## src/rtl/nibble_serial_alu.sv

```systemverilog
// Nibble-serial ALU: ADD/SUB/AND/XOR on W=4*NIBBLES bit operands, one 4-bit slice per cycle,
// LSB first, with the slice propagate/generate terms exported for a carry-lookahead stage.
module nibble_serial_alu #(
   parameter  int NIBBLES = 4,
   localparam int W       = 4 * NIBBLES,
   localparam int IDX_W   = (NIBBLES > 1) ? $clog2(NIBBLES) : 1
) (
   input  logic             clk,
   input  logic             rst_n,
   input  logic             start,
   input  logic [1:0]       op,
   input  logic [W-1:0]     a,
   input  logic [W-1:0]     b,
   output logic             ready,
   output logic             busy,
   output logic             done,
   output logic [W-1:0]     result,
   output logic             carry_out,
   output logic             zero,
   output logic             overflow,
   output logic [3:0]       slice_p,
   output logic [3:0]       slice_g,
   output logic [IDX_W-1:0] slice_idx
);

   typedef enum logic [1:0] {S_IDLE, S_RUN, S_DONE} state_t;

   localparam logic [1:0] OP_ADD = 2'b00;
   localparam logic [1:0] OP_SUB = 2'b01;
   localparam logic [1:0] OP_AND = 2'b10;

   state_t           state_q, state_d;
   logic [IDX_W-1:0] idx_q, idx_d;
   logic [W-1:0]     result_q, result_d;
   logic             cout_q, cout_d;
   logic             ovf_q, ovf_d;
   logic [W-1:0]     a_q, a_d;
   logic [W-1:0]     bx_q, bx_d;
   logic [1:0]       op_q, op_d;
   logic             carry_q, carry_d;
   logic [W-1:0]     shadow_q, shadow_d;

   logic [3:0] a_sl, b_sl, p_sl, g_sl, sum_sl, res_sl;
   logic [4:0] chain;
   logic       arith, last;

   // Slice select and 4-bit ripple through the p/g terms
   always_comb begin
      a_sl = 4'h0;
      b_sl = 4'h0;
      for (int i = 0; i < NIBBLES; i++) begin
         if (idx_q == IDX_W'(i)) begin
            a_sl = a_q[4*i +: 4];
            b_sl = bx_q[4*i +: 4];
         end
      end
      p_sl     = a_sl | b_sl;
      g_sl     = a_sl & b_sl;
      chain    = 5'b0;
      chain[0] = carry_q;
      for (int k = 0; k < 4; k++) begin
         chain[k+1] = g_sl[k] | (p_sl[k] & chain[k]);
      end
      sum_sl = a_sl ^ b_sl ^ chain[3:0];
      arith  = ~op_q[1];
      last   = (idx_q == IDX_W'(NIBBLES - 1));
      case (op_q)
         OP_AND:  res_sl = a_sl & b_sl;
         2'b11:   res_sl = a_sl ^ b_sl;
         default: res_sl = sum_sl;
      endcase
   end

   always_comb begin
      state_d  = state_q;
      idx_d    = idx_q;
      result_d = result_q;
      cout_d   = cout_q;
      ovf_d    = ovf_q;
      a_d      = a_q;
      bx_d     = bx_q;
      op_d     = op_q;
      carry_d  = carry_q;
      shadow_d = shadow_q;
      case (state_q)
         S_IDLE, S_DONE: begin
            if (start) begin
               state_d = S_RUN;
               a_d     = a;
               bx_d    = (op == OP_SUB) ? ~b : b;
               op_d    = op;
               carry_d = (op == OP_SUB);
               idx_d   = '0;
            end else if (state_q == S_DONE) begin
               state_d = S_IDLE;
            end
         end
         S_RUN: begin
            for (int i = 0; i < NIBBLES; i++) begin
               if (idx_q == IDX_W'(i)) shadow_d[4*i +: 4] = res_sl;
            end
            if (arith) carry_d = chain[4];
            if (last) begin
               // Result and flags publish together on entry to DONE
               state_d  = S_DONE;
               idx_d    = '0;
               result_d = shadow_d;
               cout_d   = arith & chain[4];
               ovf_d    = arith & (a_q[W-1] == bx_q[W-1]) & (res_sl[3] != a_q[W-1]);
            end else begin
               idx_d = idx_q + IDX_W'(1);
            end
         end
         default: state_d = S_IDLE;
      endcase
   end

   always_ff @(posedge clk or negedge rst_n) begin
      if (!rst_n) begin
         state_q  <= S_IDLE;
         idx_q    <= '0;
         result_q <= '0;
         cout_q   <= 1'b0;
         ovf_q    <= 1'b0;
      end else begin
         state_q  <= state_d;
         idx_q    <= idx_d;
         result_q <= result_d;
         cout_q   <= cout_d;
         ovf_q    <= ovf_d;
      end
   end

   // Operand/working registers are only read in RUN, so they need no reset
   always_ff @(posedge clk) begin
      a_q      <= a_d;
      bx_q     <= bx_d;
      op_q     <= op_d;
      carry_q  <= carry_d;
      shadow_q <= shadow_d;
   end

   assign ready     = (state_q == S_IDLE) || (state_q == S_DONE);
   assign busy      = (state_q == S_RUN);
   assign done      = (state_q == S_DONE);
   assign result    = result_q;
   assign carry_out = cout_q;
   assign overflow  = ovf_q;
   assign zero      = (result_q == '0);
   assign slice_p   = busy ? p_sl : 4'h0;
   assign slice_g   = busy ? g_sl : 4'h0;
   assign slice_idx = idx_q;

endmodule

```

## config.mk

```make
export PLATFORM = asap7
export DESIGN_NAME = nibble_serial_alu
export DESIGN_NICKNAME = d
export VERILOG_FILES = /design/src/rtl/nibble_serial_alu.sv
export SDC_FILE = /design/constraint.sdc
export NUM_CORES = 1
export LEC_CHECK = 0
export BUFFER_PORTS_ARGS = -buffer_cell BUFx2_ASAP7_75t_R
export CORE_ASPECT_RATIO = 0.7
export CORE_MARGIN = 0.75
export CORE_UTILIZATION = 40
export CORNER = BC
export DETAILED_ROUTE_END_ITERATION = 8
export PLACE_DENSITY = 0.67
export REMOVE_ABC_BUFFERS = 1
export SLEW_MARGIN = 20
export SYNTH_ARGS = -nofsm -noshare
export SYNTH_HDL_FRONTEND = slang
export SYNTH_SLANG_ARGS = --single-unit
```

## constraint.sdc

```tcl
# times in ps, capacitances in fF
create_clock -name clk -period 340 [get_ports clk]
set_input_delay 68 -clock clk [delete_from_list [all_inputs] [get_ports clk]]
set_output_delay 68 -clock clk [all_outputs]
set_load 1 [all_outputs]
```

==> results of run 1 <==
==> area by class of cell <==
cell class	instances	area [µm²]	share of cell area [%]
clock buffers	13	1.74	2.86
clock inverters	3	0.277	0.457
inverters	52	2.32	3.82
multi-input cells	248	25.3	41.7
flip-flops and latches	69	22.0	36.4
well taps	70	2.04	3.37
tie cells	22	0.962	1.59
repair buffers	78	5.95	9.81
==> sequential cells by signal (all words and copies together) (netlist names) <==
name	count
slice_idx	2
shadow_q	12
bx_q	16
result	16
op_q	2
a_q	16
state_q	2
overflow	1
carry_q	1
carry_out	1
==> report_power, final <==
part	internal, W	switching, W	total (W)
clock network	0.000135	0.000117	0.000252
logic	0.000619	0.000592	0.00121
registers	0.000570	0.000116	0.000686
==> Yosys cell counts <==
| master | instances | area [µm²] |
|---|---|---|
| AND2x2 | 5 | 0.437 |
| AND3x1 | 21 | 1.84 |
| AND4x1 | 4 | 0.408 |
| AND5x1 | 1 | 0.117 |
| AO21x1 | 49 | 4.29 |
| AO221x1 | 4 | 0.583 |
| BUFx2 | 15 | 1.09 |
| BUFx3 | 6 | 0.525 |
| BUFx4f | 1 | 0.117 |
| BUFx6f | 9 | 1.31 |
| DFFASRHQNx1 | 22 | 8.34 |
| DFFHQNx1 | 47 | 13.7 |
| FAx1 | 4 | 0.816 |
| INVx1 | 49 | 2.14 |
| INVx2 | 3 | 0.175 |
| NAND2x1 | 47 | 4.11 |
| NOR2x1 | 14 | 1.22 |
| OA211x2 | 13 | 1.52 |
| OA21x2 | 44 | 4.49 |
| OA22x2 | 3 | 0.437 |
| OAI21x1 | 5 | 0.583 |
| OR2x2 | 10 | 0.875 |
| OR3x1 | 4 | 0.350 |
| TIEHIx1 | 1 | 0.0437 |
| XOR2x1 | 1 | 0.175 |
| XOR2x2 | 19 | 3.05 |
==> metal layers <==
layer / global-route usage (%) / wire length, µm / vias up
M1: - / - / 1429
M2: 18.8 / 438 / 1909
M3: 13.2 / 434 / 207
M4: 3.25 / 100 / 54
M5: 2.49 / 36 / 0
M6: 0 / 0 / 0
M7: 0 / 0 / -
==> critical path, stage by stage, from the launching register on <==
cell and delay [ps]:
DFFASRHQNx1 47, BUFx6f 20, NAND2x1 7, OA211x2 26, AO21x2 22, FAx1 18, INVx1 12, FAx1 17
INVx1 12, FAx1 18, INVx1 13, FAx1 31, BUFx3 20, INVx1 6, AND3x1 17, OA211x2 18
AO21x1 12
==> path summary, 6_finish.rpt <==
kind / cells after the start / from / to / slack, ps
setup / recovery: 16 / slice_idx[1] / overflow / 10
hold / removal: 1 / rst_n / result[4] / 30
setup reg to reg: 16 / slice_idx[1] / overflow / 10
hold reg to reg: 2 / shadow_q[7] / result[7] / 44
max in group asynchronous: 1 / rst_n / result[10] / 292
min in group clk: 2 / a[8] / a_q[8] / 32
==> metrics by stage <==
step / TNS (ps) / area, µm²
floorplan: -219 / 50.6
global placement: 0 / 58.6
detailed placement: 0 / 58.6
CTS: 0 / 60.6
global route: -0.381 / 60.6
finish: 0 / 60.6
==> repair_timing <==
item | in CTS | in global routing
resized for setup | 0 | 1
setup endpoints to repair | 0 | 1
setup buffers | 0 | 0
==> cells in the final DEF (no fill, tap or decap), types with 5 or more instances in the layout <==
cell and instances:
XOR2x2 19, BUFx3 8, DFFHQNx1 47, OAI21x1 5
TIEHIx1 22, AND3x1 21, OR2x2 10, BUFx2 68
OA21x2 44, BUFx4 9, NAND2x1 47, INVx1 49
OA211x2 13, AO21x1 48, AND2x2 5, NOR2x1 14
DFFASRHQNx1 22
==> kinds of logic (layout without fill, tap and decap cells) <==
family                   Yosys count  count (layout)
AO/OA/AOI/OAI                    118             118
XOR/XNOR                          20              20
adder cells (fa/ha/maj)            4               4
buffers and inverters             83             146
flip-flops                        69              69
other                              1              22
AND/OR/NAND/NOR                  106             106
==> impl_metrics.yaml, run 1 <==
finish:
  final_cells: 555
  insertedDiodeCount: 0
  fill_cells: 682
  area_growth_pct: 15.0
  layout-drive-gt1-share_pct: 39.6
  final_nets: 521
  final_util_pct: 46.8
global_routing:
  grt_start_max_net_pins: 29
  grt_overflow: 0
  grt_usage_pct: 7.63
  grt_pass1_vias: 3376
  grt_pass1_wl_mm: 1.61
timing:
  drv_slew: 0
  final_hold_viol_count: 0
  finClkSkew_ps: 3.08
  min_period_ps: 330
  hold_ws_ps: 30.0
  setup_violations: 0
  worst_slack_ps: 10.1
  max_slew_margin_pct: 64.8
  rsz0062_at_grt: "true"
  max_clock_freq_mhz: 3030
  worst_pin_slew_ps: 113
  period_share_pct: 97.0
routing:
  detail-route-antenna-nets: 0
  drc: 0
  via_count: 3599
  drt-initial-drc-count: 75
  via_per_inst: 6.48
  wl_per_cell_um: 1.82
  dr.pass1.iters: 3
  routed_wl_mm: 1.01
die:
  rows: 35
  die_area_um2: 169
  die_h_um: 11.1
  io_pins: 69
  start_util_pct: 40.7
  die_x_um: 15.2
  core_um2: 130
yosys:
  synth_comb_area_leader: "compound AO/OA/AOI/OAI gates"
  syn_avg_cell_area_um2: 0.132
  yosys_warnings: 1
  netlist_instances: 401
  yosys.area_share.adder_pct: 1.55
  ys_types: 26
  synth_compound_area_share_pct: 22.6
  netlist_area_um2: 52.8
  synthSimpleGateAreaFrac_pct: 17.7
  ys_seq_area_share_pct: 41.8
  ys_ff_latch: 69
  synth_xor_xnor_area_share_pct: 6.11
placement:
  dp.cells: 539
  dp_slack_ps: 13.1
  hpwl_um: 768
  gp_congestion: 0.598
  portBuffers: 68
power:
  power_density_mw_per_mm2: 35400
  cellLeakagePower_nw: 34.9
  p_total_w: 0.00215
  ir_drop_mv: 9.51
clock_network:
  cts_tree: "built"
  postCtsHoldBufs: 0
  h-tree-depth: 3
  clock-root-buffer: "BUFx4"
  cts.sinks: 69
  clk_path_buf_depth: 2
  clock_latency_ps: 47
  cts.clk_slew.worst_paths_ps: 18
  cts_buffers: 9
setup_path:
  worst-path-max-fanout: 12
  crit_path_end_kind: "flip-flop"
  critPathLaunchType: "flip-flop"
  crit_arrival_ps: 363
  cp.required_ps: 373
  crit_type: "reg -> reg"
min_path:
  hold_class: "in -> async"
run_status:
  status: "completed"
run:
  maxCapViolations: 0
No activity file was read; power rests on OpenSTA's default activity.
==> run 2: changes to the inputs <==
--- a/config.mk
+++ b/config.mk
@@ -7,13 +7,13 @@
 export LEC_CHECK = 0
 export BUFFER_PORTS_ARGS = -buffer_cell BUFx2_ASAP7_75t_R
 export CORE_ASPECT_RATIO = 0.7
-export CORE_MARGIN = 0.75
 export CORE_UTILIZATION = 40
 export CORNER = BC
 export DETAILED_ROUTE_END_ITERATION = 8
-export PLACE_DENSITY = 0.67
+export PLACE_DENSITY = 0.65
 export REMOVE_ABC_BUFFERS = 1
 export SLEW_MARGIN = 20
 export SYNTH_ARGS = -nofsm -noshare
 export SYNTH_HDL_FRONTEND = slang
 export SYNTH_SLANG_ARGS = --single-unit
+export TNS_END_PERCENT = 1
==> constraint.sdc (replaced) <==
# times in ps, capacitances in fF
create_clock -name clk -period 360 [get_ports clk]
set_input_delay 72 -clock clk [delete_from_list [all_inputs] [get_ports clk]]
set_output_delay 72 -clock clk [all_outputs]
set_load 1 [all_outputs]
==> impl_metrics.yaml, run 2 (synthesized netlist as in run 1, its figures left out) <==
run_status:
  status: "completed"
placement:
  portBuffers: 68
  hpwl_um: 785
  dp_slack_ps: 10.1
  dp.cells: 535
  gp_congestion: 0.552
finish:
  final_cells: 557
  final_cell_mix: "BUFx2, INVx1, NAND2x1, DFFHQNx1, AO21x1"
  layout-drive-gt1-share_pct: 40.2
  area_growth_pct: 14.8
  final_util_pct: 46.9
  final_nets: 523
  layout_commonest_cell: "BUFx2"
  insertedDiodeCount: 0
global_routing:
  grt_start_max_net_pins: 29
  grt_pass1_vias: 3386
  grt_pass1_wl_mm: 1.61
  grt_usage_pct: 6.94
  grt_overflow: 0
setup_path:
  critPathLaunchType: "flip-flop"
  cp.buffers_inverters: 5
  slowest_stage: "FAx1"
  crit_type: "reg -> reg"
  crit_arrival_ps: 382
  critical_path.cell_chain: "BUFx6f, NAND2x1, OA211x2, AO21x2, FAx1, INVx1, FAx1, INVx1, FAx1, INVx1, FAx1, INVx1, AND3x1, OA211x2, AO21x1"
  worst-path-max-fanout: 8
  crit_path_end_kind: "flip-flop"
  max_stage_delay_ps: 53
  r2r_setup_slack_ps: 12
  cp_top_family: "adder cells"
  cp.required_ps: 394
power:
  power.share.combinational_pct: 57.0
  ir_drop_mv: 6.22
  p_seq_share_pct: 32.5
  p_switching_w: 0.000779
  internal_power_w: 0.00122
  cellLeakagePower_nw: 34.8
  p_sw_share_pct: 39.0
  clkPwrFrac_pct: 10.5
  power_density_mw_per_mm2: 33000
clock_network:
  cts.sinks: 69
  h-tree-depth: 3
  cts_buffers: 9
  clk_path_buf_depth: 2
  cts_tree: "built"
  clock_latency_ps: 47
  clock-root-buffer: "BUFx4"
  cts.clk_slew.worst_paths_ps: 18
  postCtsHoldBufs: 0
routing:
  via_per_inst: 6.52
  detail-route-antenna-nets: 0
  drc: 0
  routed_wl_mm: 1.03
  dr.pass1.iters: 4
  wl_per_cell_um: 1.85
  via_count: 3630
  drt-initial-drc-count: 103
timing:
  final_hold_viol_count: 0
  max_slew_margin_pct: 60.6
  min_period_ps: 348
  tns_ps: 0
  max_clock_freq_mhz: 2870
  worst_slack_ps: 12.1
  period_share_pct: 96.6
  drv_slew: 0
  worst_pin_slew_ps: 126
  setup_violations: 0
  finClkSkew_ps: 3.28
  rsz0062_at_grt: "true"
die:
  die_x_um: 15.7
  core_um2: 129
  die_h_um: 11.6
  start_util_pct: 40.9
  rows: 35
  die_area_um2: 183
  io_pins: 69
run:
  maxCapViolations: 0
min_path:
  hold_class: "in -> async"
## run 2: worst register-to-register path, stage by stage, from the launching register on
cell         delay [ps]
DFFASRHQNx1          51
BUFx6f               20
NAND2x1               8
OA211x2              25
AO21x2               23
FAx1                 17
INVx1                13
FAx1                 17
INVx1                14
FAx1                 18
INVx1                14
FAx1                 53
INVx1                14
AND3x1               18
OA211x2              18
AO21x1               12
## run 2: worst paths after layout
path	start	endpoint	depth (start not counted)
worst max register to register	slice_idx[1]	overflow	15
worst min-delay path	rst_n	result[4]	1
worst max-delay path	slice_idx[1]	overflow	15
worst min register to register	shadow_q[6]	result[6]	2
max in group asynchronous	rst_n	result[10]	1
min in group clk	a[9]	a_q[9]	2
## run 2: repair_timing
action	CTS	global route
gates resized for setup	0	4
endpoints found under the setup margin	0	2
setup buffers	0	5
## run 2: cell type report
class,count,area (µm²)
Timing Repair Buffer,80,6.14
Multi-Input combinational cell,248,25.3
Inverter,52,2.32
Sequential cell,69,22.0
Tap cell,70,2.04
Clock buffer,11,1.33
Clock inverter,5,0.394
Fill cell,694,68.5
Tie cell,22,0.962
## run 2: metrics by stage
step	power [W]	hold WS [ps]	instance area, µm²
final	0.00200	33.3	60.6
after global routing	0.00207	32.2	60.6
after CTS	0.00197	32.8	60.0
after detailed placement	0.00176	44.7	58.3
after global placement	0.00176	45.1	58.3
after floorplan	0.00155	43.4	50.6
## run 2: metal layers
| metal | wire length, µm | GRT usage (%) |
|---|---|---|
| M7 | 0 | 0 |
| M6 | 0 | 0 |
| M5 | 40 | 2.24 |
| M4 | 104 | 3.39 |
| M3 | 435 | 11.9 |
| M2 | 449 | 16.8 |
## run 2: power groups by stage
| stage | Sequential [W] | Combinational (W) | Clock (W) |
|---|---|---|---|
| global placement | 0.000660 | 0.00110 | 0 |
| finish | 0.000649 | 0.00114 | 0.000209 |
| global route | 0.000657 | 0.00119 | 0.000219 |
| detailed placement | 0.000659 | 0.00110 | 0 |
| CTS | 0.000649 | 0.00111 | 0.000211 |
| floorplan | 0.000674 | 0.000877 | 0 |
==> run 3: changes to the inputs <==
--- a/config.mk
+++ b/config.mk
@@ -7,6 +7,7 @@
 export LEC_CHECK = 0
 export BUFFER_PORTS_ARGS = -buffer_cell BUFx2_ASAP7_75t_R
 export CORE_ASPECT_RATIO = 0.7
+export CORE_MARGIN = 3
 export CORE_UTILIZATION = 40
 export CORNER = BC
 export DETAILED_ROUTE_END_ITERATION = 8
==> impl_metrics.yaml, run 3 (synthesized netlist as in run 1, its figures left out) <==
clock_network:
  clock_latency_ps: 47
  cts.clk_slew.worst_paths_ps: 16
  cts.sinks: 69
  clock-root-buffer: "BUFx4"
  h-tree-depth: 3
  cts_buffers: 9
  clk_path_buf_depth: 2
  cts_tree: "built"
  postCtsHoldBufs: 0
die:
  core_um2: 125
  die_h_um: 15.6
  start_util_pct: 42.1
  die_area_um2: 308
  rows: 34
  io_pins: 69
  die_x_um: 19.7
min_path:
  hold_class: "in -> async"
setup_path:
  r2r_setup_slack_ps: 8
  critPathLaunchType: "flip-flop"
  crit_arrival_ps: 385
  cp.required_ps: 393
  crit_path_end_kind: "flip-flop"
  worst-path-max-fanout: 14
  endpoint: "overflow"
  critPathLaunch: "slice_idx[1]"
  r2r_cells: 15
  crit_type: "reg -> reg"
  r2r-end: "overflow"
  r2r_start: "slice_idx[1]"
power:
  p_total_w: 0.00197
  ir_drop_mv: 6.65
  cellLeakagePower_nw: 34.5
  power_density_mw_per_mm2: 32800
global_routing:
  grt_usage_pct: 4.59
  grt_start_max_net_pins: 41
  grt_pass1_wl_mm: 1.78
  grt_pass1_vias: 3325
  grt_overflow: 0
run_status:
  status: "completed"
routing:
  detail-route-antenna-nets: 0
  wl_m2_um: 481
  via_per_inst: 6.65
  wl_m3_um: 484
  dr.pass1.iters: 4
  routed-wl-m4_um: 155
  drc: 0
  routed_wl_mm: 1.19
  via_count: 3672
  wl_per_cell_um: 2.16
  drt-initial-drc-count: 96
timing:
  finClkSkew_ps: 3.12
  period_share_pct: 97.8
  rsz0062_at_grt: "true"
  min_period_ps: 352
  drv_slew: 0
  worst_pin_slew_ps: 106
  setup_violations: 0
  max_clock_freq_mhz: 2840
  final_hold_viol_count: 0
  max_slew_margin_pct: 66.9
  hold_ws_ps: 32.1
finish:
  final_cell_mix: "BUFx2, INVx1, AO21x1, DFFHQNx1, NAND2x1"
  fill_cells: 675
  layout_commonest_cell: "BUFx2"
  final_nets: 520
  ff_latch_area_um2: 22.0
  area_growth_pct: 14.0
  insertedDiodeCount: 0
  final_util_pct: 48.0
  layout-drive-gt1-share_pct: 39.9
  multi_input_area_um2: 25.4
run:
  maxCapViolations: 0
placement:
  portBuffers: 68
  hpwl_um: 935
  gp_congestion: 0.542
## run 3: repair_timing
action                                  4_1_cts  5_1_grt
resized for setup                             0        4
endpoints found under the setup margin        0        5
setup buffers                                 0        4
## run 3: worst min-delay path by stage
stage               slack, ps        end  startpoint  depth (start not counted)
finish                     32  result[9]       rst_n                          1
floorplan                  43    a_q[12]     a_q[12]                          2
global route               31  result[6]       rst_n                          1
global placement           45     a_q[2]      a_q[2]                          2
CTS                        33  result[9]       rst_n                          1
detailed placement         45     a_q[2]      a_q[2]                          2
## run 3: layout make-up
class / instances / share of cell area [%]
clock buffer: 15 / 2.52
sequential: 69 / 36.6
inverter: 52 / 3.85
tie: 22 / 1.60
timing repair buffer: 77 / 9.77
tap: 68 / 3.30
clock inverter: 1 / 0.121
multi-input combinational: 248 / 42.2
## run 3: metrics by stage
stage               instance area (µm²)  worst slack (ps)  TNS (ps)  instances
floorplan                          50.6             -28.3      -119        391
global placement                   58.0              8.13         0        531
detailed placement                 58.0              3.74         0        531
CTS                                59.6             0.492         0        547
global route                       60.2             -4.88     -4.88        552
finish                             60.2              7.79         0        552
## run 3: where the power goes
part,leakage (nW),total (W),switching [W],internal [W]
sequential,9.60,0.000649,0.000110,0.000539
combinational,23.7,0.00113,0.000563,0.000566
clock,1.16,0.000195,0.000101,0.0000944
total,34.5,0.00197,0.000774,0.00120
## run 3: routing by layer
layer	GRT usage, %	up-vias	part of all wire [%]
M7	0	-	0
M6	0	0	0
M5	1.87	0	5.7
M4	3.01	51	13
M3	7.35	241	41
M2	10.5	1956	40
M1	-	1424	-
## run 3: critical path, cell delays in order, from the launching register on
cell	delay, ps
DFFASRHQNx1	46
BUFx10	23
NAND2x2	6
OA211x2	26
AO21x2	26
FAx1	20
INVx1	13
FAx1	18
INVx1	13
FAx1	17
INVx1	14
FAx1	54
INVx1	13
AND3x1	18
OA211x2	18
AO21x1	12
